### src/rtl/cnn_pkg.sv
// Shared fixed-point CNN definitions: word geometry, MAC FSM states, Q5.10 constants.
// Latency: n/a (types and constants only).
// Backpressure: n/a.
package cnn_pkg;

  // Q5.10 signed words, 5x5 windows, 40-bit signed accumulation
  localparam int DATA_WIDTH = 16;
  localparam int FRAC_BITS  = 10;
  localparam int BLOCK_SIZE = 25;
  localparam int ACC_WIDTH  = 40;

  // Job sequencing of the serial MAC engine
  typedef enum logic [1:0] {
    ST_IDLE  = 2'd0,
    ST_MAC   = 2'd1,
    ST_ROUND = 2'd2,
    ST_DONE  = 2'd3
  } state_t;

  // Q5.10 reference values
  localparam logic [DATA_WIDTH-1:0] Q_ONE = 16'h0400;
  localparam logic [DATA_WIDTH-1:0] Q_MAX = 16'h7FFF;
  localparam logic [DATA_WIDTH-1:0] Q_MIN = 16'h8000;

endpackage

### src/rtl/fx_round_sat.sv
// Adds a bias to a wide accumulator, rounds half toward +inf, drops FRAC_BITS, saturates, optional ReLU.
// Latency: purely combinational.
// Backpressure: none; the caller registers the result when it needs it.
module fx_round_sat
  import cnn_pkg::*;
#(
  parameter int DATA_WIDTH = cnn_pkg::DATA_WIDTH,
  parameter int FRAC_BITS  = cnn_pkg::FRAC_BITS,
  parameter int ACC_WIDTH  = cnn_pkg::ACC_WIDTH
) (
  input  logic signed [ACC_WIDTH-1:0]  acc,
  input  logic signed [DATA_WIDTH-1:0] bias,
  input  logic                         relu_en,
  output logic        [DATA_WIDTH-1:0] result
);

  // Two guard bits so acc + aligned bias + half LSB can never wrap
  localparam int SUM_W = ACC_WIDTH + 2;

  localparam logic signed [SUM_W-1:0] HALF    = SUM_W'(1) <<< (FRAC_BITS - 1);
  localparam logic signed [SUM_W-1:0] SAT_MAX = SUM_W'((1 << (DATA_WIDTH - 1)) - 1);
  localparam logic signed [SUM_W-1:0] SAT_MIN = SUM_W'(-(1 << (DATA_WIDTH - 1)));

  logic signed [SUM_W-1:0]      acc_ext;
  logic signed [SUM_W-1:0]      bias_ext;
  logic signed [SUM_W-1:0]      sum;
  logic signed [SUM_W-1:0]      shifted;
  logic        [DATA_WIDTH-1:0] sat;

  // Bias is aligned to the accumulator's 2*FRAC_BITS binary point before adding
  assign acc_ext  = SUM_W'(acc);
  assign bias_ext = SUM_W'(bias) <<< FRAC_BITS;
  assign sum      = acc_ext + bias_ext + HALF;
  assign shifted  = sum >>> FRAC_BITS;

  // Clamp to the representable word range, then zero negatives when ReLU is on
  always_comb begin
    sat = shifted[DATA_WIDTH-1:0];
    if (shifted > SAT_MAX) begin
      sat = {1'b0, {(DATA_WIDTH-1){1'b1}}};
    end else if (shifted < SAT_MIN) begin
      sat = {1'b1, {(DATA_WIDTH-1){1'b0}}};
    end
    result = (relu_en && sat[DATA_WIDTH-1]) ? '0 : sat;
  end

endmodule

### src/rtl/conv_window_mac.sv
// Serial MAC over one 5x5 window and kernel plus bias, producing one rounded/saturated/ReLU'd pixel.
// Latency: accept edge 0, products on edges 1..25, result valid from edge 26; one job per 28 cycles at best.
// Backpressure: in_ready only in IDLE; the result is held in DONE until out_ready, stalling indefinitely.
module conv_window_mac #(
  parameter int DATA_WIDTH = cnn_pkg::DATA_WIDTH,
  parameter int FRAC_BITS  = cnn_pkg::FRAC_BITS,
  parameter int BLOCK_SIZE = cnn_pkg::BLOCK_SIZE,
  parameter int ACC_WIDTH  = cnn_pkg::ACC_WIDTH
) (
  input  logic                             clk,
  input  logic                             rst,
  input  logic [DATA_WIDTH*BLOCK_SIZE-1:0] window_in,
  input  logic [DATA_WIDTH*BLOCK_SIZE-1:0] kernel_in,
  input  logic [DATA_WIDTH-1:0]            bias_in,
  input  logic                             relu_en,
  input  logic                             in_valid,
  output logic                             in_ready,
  output logic [DATA_WIDTH-1:0]            out_data,
  output logic                             out_valid,
  input  logic                             out_ready,
  output logic                             busy
);

  import cnn_pkg::*;

  localparam int               IDX_W    = $clog2(BLOCK_SIZE);
  localparam int               PROD_W   = 2 * DATA_WIDTH;
  localparam logic [IDX_W-1:0] LAST_IDX = IDX_W'(BLOCK_SIZE - 1);

  state_t                       state;
  logic [IDX_W-1:0]             idx;
  logic signed [ACC_WIDTH-1:0]  acc;

  // Private copies of the job so upstream may move on right after the accept
  logic signed [DATA_WIDTH-1:0] win_q [BLOCK_SIZE];
  logic signed [DATA_WIDTH-1:0] ker_q [BLOCK_SIZE];
  logic signed [DATA_WIDTH-1:0] bias_q;
  logic                         relu_q;

  logic signed [DATA_WIDTH-1:0] win_cur;
  logic signed [DATA_WIDTH-1:0] ker_cur;
  logic signed [PROD_W-1:0]     prod;
  logic        [DATA_WIDTH-1:0] result;
  logic                         accept;

  // in_ready is gated by rst so nothing is offered while reset is held
  assign in_ready = (state == ST_IDLE) && !rst;
  assign busy     = (state != ST_IDLE);
  assign accept   = in_valid && in_ready;

  // One shared multiplier, stepped through the window by idx
  assign win_cur = win_q[idx];
  assign ker_cur = ker_q[idx];
  assign prod    = win_cur * ker_cur;

  fx_round_sat #(
    .DATA_WIDTH (DATA_WIDTH),
    .FRAC_BITS  (FRAC_BITS),
    .ACC_WIDTH  (ACC_WIDTH)
  ) u_round_sat (
    .acc     (acc),
    .bias    (bias_q),
    .relu_en (relu_q),
    .result  (result)
  );

  // Capture window, kernel, bias and ReLU mode on the accepting edge
  always_ff @(posedge clk or posedge rst) begin
    if (rst) begin
      for (int i = 0; i < BLOCK_SIZE; i++) begin
        win_q[i] <= '0;
        ker_q[i] <= '0;
      end
      bias_q <= '0;
      relu_q <= 1'b0;
    end else if (accept) begin
      for (int i = 0; i < BLOCK_SIZE; i++) begin
        win_q[i] <= window_in[i*DATA_WIDTH +: DATA_WIDTH];
        ker_q[i] <= kernel_in[i*DATA_WIDTH +: DATA_WIDTH];
      end
      bias_q <= bias_in;
      relu_q <= relu_en;
    end
  end

  // Job FSM: accumulate BLOCK_SIZE products, register the rounded result, hold it until taken
  always_ff @(posedge clk or posedge rst) begin
    if (rst) begin
      state     <= ST_IDLE;
      idx       <= '0;
      acc       <= '0;
      out_data  <= '0;
      out_valid <= 1'b0;
    end else begin
      case (state)
        ST_IDLE: begin
          if (accept) begin
            acc   <= '0;
            idx   <= '0;
            state <= ST_MAC;
          end
        end
        ST_MAC: begin
          // 25 products of at most 2^30 fit in 40 signed bits, so no wrap guard
          acc <= acc + ACC_WIDTH'(prod);
          if (idx == LAST_IDX) begin
            idx   <= '0;
            state <= ST_ROUND;
          end else begin
            idx <= idx + 1'b1;
          end
        end
        ST_ROUND: begin
          out_data  <= result;
          out_valid <= 1'b1;
          state     <= ST_DONE;
        end
        ST_DONE: begin
          if (out_ready) begin
            out_valid <= 1'b0;
            state     <= ST_IDLE;
          end
        end
        default: begin
          state <= ST_IDLE;
        end
      endcase
    end
  end

endmodule

### config.mk
export PLATFORM = ihp-sg13g2
export DESIGN_NAME = conv_window_mac
export DESIGN_NICKNAME = d
export VERILOG_FILES = /design/src/rtl/cnn_pkg.sv /design/src/rtl/fx_round_sat.sv /design/src/rtl/conv_window_mac.sv
export SDC_FILE = /design/constraint.sdc
export NUM_CORES = 2
export LEC_CHECK = 0
export BUFFER_PORTS_ARGS = -buffer_cell sg13g2_buf_2
export CAP_MARGIN = 10
export CELL_PAD_IN_SITES_DETAIL_PLACEMENT = 0
export CELL_PAD_IN_SITES_GLOBAL_PLACEMENT = 2
export CORE_MARGIN = 35
export CORE_UTILIZATION = 41
export CTS_CLUSTER_SIZE = 4
export DETAILED_ROUTE_END_ITERATION = 8
export PLACE_DENSITY_LB_ADDON = 0.05
export SETUP_SLACK_MARGIN = 0.05
export SKIP_LAST_GASP = 1
export SYNTH_ARGS = -nofsm -noshare
export SYNTH_HDL_FRONTEND = slang
export SYNTH_SLANG_ARGS = --single-unit
export TNS_END_PERCENT = 30
### constraint.sdc
create_clock -name clk -period 20.5 [get_ports clk]
set_input_delay 4.1 -clock clk [delete_from_list [all_inputs] [get_ports clk]]
set_output_delay 4.1 -clock clk [all_outputs]
set_load 0.02 [all_outputs]
**After elaboration in Yosys (flattened, before gate mapping)**

Cells that the tools add are included.

- Bitwise operators: 1
- Add/subtract/negate cells: 4
- Order comparisons: 3
- Reduce and logical (&&, ||, !) cells: 11
- $mul: 1
- Equality and inequality tests: 7
- Multiplexer cells: 20

Operators with widths:

| cell | number |
|---|---|
| 16-bit binary-select mux with 5-bit select | 2 |
| 16-bit 2-to-1 mux | 7 |
| 40-bit case mux with 2 select lines | 1 |
| 41-bit by 11-bit adder with 42-bit output, second input constant | 1 |
| 40-bit by 26-bit adder with 41-bit output | 1 |
| 40-bit by 32-bit adder with 40-bit output | 1 |
| 40-bit 2-to-1 mux | 1 |
| 32-bit by 16-bit greater-than comparator with 1-bit output, second input constant | 1 |
| 32-bit by 16-bit less-than comparator with 1-bit output, second input constant | 1 |
| 16-bit by 16-bit multiplier with 32-bit output | 1 |
| 5-bit 2-to-1 mux | 2 |
| 5-bit case mux with 2 select lines | 1 |
| 2-bit case mux with 4 select lines | 1 |
| 6-bit greater-or-equal comparator, second input constant | 1 |
| 2-bit 2-to-1 mux | 3 |
| 2-bit != test, second input constant | 3 |
| 5-bit NOT with 6-bit output | 1 |
| 2-bit nonzero test | 3 |
| 5-bit by 1-bit adder with 5-bit output, second input constant | 1 |
| 5-bit equality test, second input constant | 1 |
| 2-bit equality test, second input constant | 2 |
| 2-bit AND reduction | 2 |
| 1-bit logical AND | 3 |
| 3-bit AND reduction | 1 |
| 5 further kinds | 5 |

- Output and inout bits: 19
- Bits of input ports: 821
- Register bits after elaboration: 881
- Word-level logic and storage cells: 104

**Logic depth before layout (Yosys ltp)**

- Word-level depth: 7
- Gate-level depth with buffers: 44
- Mapped depth without buffers: 29

**By module**

From an unflattened synthesis, not the netlist that was laid out.

- Cells, all modules: 6,525
- Area total of the unflattened synthesis: 111,983.0 µm²

By module, submodules not included:

| module | area each (µm²) | times used | cells an instance |
|---|---|---|---|
| conv_window_mac | 107,509.0 | 1 | 6,101 |
| fx_round_sat | 4,474.0 | 1 | 424 |

**Worst setup path after synthesis**

OpenSTA, ideal clock, no wires.

- Kind: input-to-output
- Start point: input rst
- End point: output in_ready
- Stages: 1
- Arrival: 4.261 ns
- Data required time: 16.400 ns
- Buffers on the path: 0
- Path slack: 12.139 ns
- Path through: nor2_1

- Word-level cells in the longest chain between the ends: 2

RTL lines:

| item | RTL line | RTL |
|---|---|---|
| start: declaration | conv_window_mac.sv:11 | `input logic rst,` |
| 1-bit logical NOT (no line) | -- |  |
| 1-bit logical AND | conv_window_mac.sv:47 | `assign in_ready = (state == ST_IDLE) && !rst;` |
| end: declaration | conv_window_mac.sv:17 | `output logic in_ready,` |

No other way between the ends.

**Final worst setup path**

- Start point: register idx[1]
- End point: register acc[39]

- Word-level cells in the longest chain between the ends: 7
- Elaborated cells between the ends (all ways): 10
- Classes of those cells: add/sub: 1; mul: 1; mux: 7; bitwise: 1

RTL lines:

| item | RTL line | RTL |
|---|---|---|
| start: declaration | conv_window_mac.sv:31 | `logic [IDX_W-1:0] idx;` |
| start signal: assignment | conv_window_mac.sv:110 | `idx <= idx + 1'b1;` |
| 5-bit NOT with 6-bit output (implied by the code) (*) | conv_window_mac.sv:52, conv_window_mac.sv:53 |  |
| 16-bit binary-select mux with 5-bit select (on tied branches) | conv_window_mac.sv:52, conv_window_mac.sv:53 |  |
| 16-bit 2-to-1 mux (on tied branches) (2 in series) | conv_window_mac.sv:52, conv_window_mac.sv:53 |  |
| 16-bit by 16-bit multiplier with 32-bit output (*) | conv_window_mac.sv:54 | `assign prod = win_cur * ker_cur;` |
| 40-bit by 32-bit adder with 40-bit output (*) | conv_window_mac.sv:105 | `acc <= acc + ACC_WIDTH'(prod);` |
| 40-bit case mux with 2 select lines (*) | conv_window_mac.sv:95 | `case (state)` |
| end signal: assignment | conv_window_mac.sv:105 |  |
| end: declaration | conv_window_mac.sv:32 | `logic signed [ACC_WIDTH-1:0] acc;` |

Mark *: on every way between the ends. The rest lies on a longest branch, timed or not. The select of a mux whose other input is x is not followed.
A chain may end at the register's enable or synchronous reset.

==> metrics.cfg <==
[run_status]
status=finished, violations left
violations=max-fanout violations

[die]
die_height_um=595
tap_cells=0
start_util_pct=41.3
coreArea_um2=273000
rows=138
boundaryPins=840
die_area_um2=354000
chipWidth_um=595

[routing]
drt-initial-drc-count=3406
drtAntennaViolNets=0
remaining_drc_errors=0
firstDrtPassIters=6
wl_per_cell_um=48.8
wl_metal2_um=175000
top_layer=Metal5
wirelength_um=366000
avgViaCountPerCell=6.99
vias=52500
wl_metal4_um=11500
dr_wl_metal3_um=179000

[clock_tree]
ctsHoldBuffers=0
postCtsResizedCells=0
cts_setup_buffers=0
htreeDepth=5
cts.clk_slew.worst_paths_ns=0.02
clock_sinks=881
cts_buffers=270
cts_root_buf=buf_16
insertion_delay_ns=0.47
cts_buffer_depth=4
cts_tree=built

[cells_and_area]
synthToLayoutAreaGrowth_pct=14.3
drive_gt1_share_pct=15.3
design.final.nets=8323

[timing]
fin_crit_sh_pct=42.4
skew_ns=0.0461
max_slew_margin_pct=36.9
fmax_mhz=115
rsz0062_at_grt=no
worst_pin_slew_ns=1.58
hold_violations=0
finalSetupViolCount=0
slew_viol_final=0
fanout_violations=1
layout_min_cycle_time_ns=8.68
tns_ns=0

[global_route]
grt_pass1_vias=54600
grt_usage_pct=12.9
grt_max_degree=17
antenna_found_initial=16
overflow=0
grt_pass1_wl_um=495000

[setup_path]
arrival_ns=9.02
cpMostUsedCell=buf_1
startpoint_type=flop
crit_buf_inv=8
crit_path_end_kind=flop
slowest_delay_ns=0.65
cp.required_ns=20.84
critical_path.top_delay_family=compound AO/OA/AOI/OAI gates
crit_type=flop to flop
crit_path_max_fanout=8
critical-path-slowest-cell=nand3_1

[synthesis]
yosysTopAreaCell=dfrbpq_1
syn-mean-instance-area_um2=17.4
synth.area.top_cells=dfrbpq_1 38%, mux2_1 16%, xnor2_1 5.8%
yosysSeqAreaShare_pct=38.3
ys_ff_latch=881
synth_cells=6475
synth_top_area_share_pct=38.3
synth-main-ff-cell=dfrbpq_1
syn_area_um2=113000
ys_types=39
syn-num-nets=7296
yosysWarnings=1

[placement]
hpwl_um=311000
gp_congestion=0.614
port_buffers=839

[worst_hold_path]
min_path_type=flop to flop

[flow_run]
cap_viol_max_count=0

## worst register-to-register path: cells and delay by family, from the launching register on
kind	cells	stage delay, ns
AOI/OAI and AO/OA	14	3.30
xor gates and xnor gates	4	0.61
buffers and inverters	8	2.17
DFF	1	0.44
muxes	1	0.22
and+or+nand+nor	10	1.81
## final timing paths
check / start / end / slack, ns / depth (start not counted)
max: idx[1] / acc[39] / 11.82 / 37
min: acc[1] / acc[1] / 0.30 / 1
max reg2reg: idx[1] / acc[39] / 11.82 / 37
min reg2reg: acc[1] / acc[1] / 0.30 / 1
max in group asynchronous: rst / win_q[313] / 14.37 / 10
min in group asynchronous: rst / ker_q[208] / 4.05 / 2
## cell usage in the layout (no fill, tap or decap), drive strengths merged, types with 53 or more instances in the layout
cell,netlist,routed
and3,69,69
nand4,113,113
inv,82,84
nand2,488,488
mux2,991,991
a22oi,151,151
xor2,129,129
buf,777,1805
or3,80,80
a21oi,281,281
nand3,203,203
nand2b,70,70
nor2b,53,53
a21o,127,127
nor3,93,93
a221oi,151,151
xnor2,454,454
and2,142,142
o21ai,458,458
mux4,135,135
or2,57,57
dfrbpq,881,881
nor2,395,395
## stage by stage
| step | utilization, % | area [um2] | setup WS [ns] | std cells | hold WS [ns] |
|---|---|---|---|---|---|
| finish | 47.2 | 129000 | 11.82 | 7506 | 0.299 |
| global route | 47.2 | 129000 | 11.17 | 7506 | 0.315 |
| CTS | 47.2 | 129000 | 11.76 | 7505 | 0.301 |
| detailed placement | 42.6 | 117000 | 11.80 | 7230 | 0.294 |
| global placement | 42.6 | 117000 | 11.99 | 7230 | 0.293 |
| floorplan | - | 113000 | 1.44 | 6475 | 0.271 |
## cells by family after synthesis
family          Yosys count  share of synthesized area (%)
mux                    1126                           20.5
simple gates           1858                           14.6
buf+inv                 859                           8.31
flops                   881                           38.3
xor+xnor                583                           7.50
compound gates         1168                           10.8
## Yosys cell counts, drive strengths merged (93+ instances only)
cell      n
a21o    127
a21oi   281
a221oi  151
a22oi   151
and2    142
buf     777
dfrbpq  881
mux2    991
mux4    135
nand2   488
nand3   203
nand4   113
nor2    395
nor3     93
o21ai   458
xnor2   454
xor2    129
## area by class of cell
type / count / area, um2
Sequential cell: 881 / 43200
Timing Repair Buffer: 1532 / 12600
Antenna cell: 1 / 5.44
Inverter: 82 / 446
Multi-Input combinational cell: 4735 / 60300
Clock inverter: 2 / 12.7
Fill cell: 15800 / 144000
Clock buffer: 273 / 12400
## per-layer routing
metal   vias to the layer above  global-route usage (%)
Metal5                        -                   0.120
Metal4                       78                   0.474
Metal3                     1241                    23.0
Metal2                    25400                    28.3
Metal1                    25700                       -
## sequential cells by signal (all words and copies together), names as in the netlist
name,flops
relu_q,1
ker_q,400
idx,5
out_valid,1
state,2
out_data,16
acc,40
bias_q,16
win_q,400
Power is left out: the tool's default activity adds up to more than one toggle a clock period on the data nets, which glitch-free logic cannot reach.
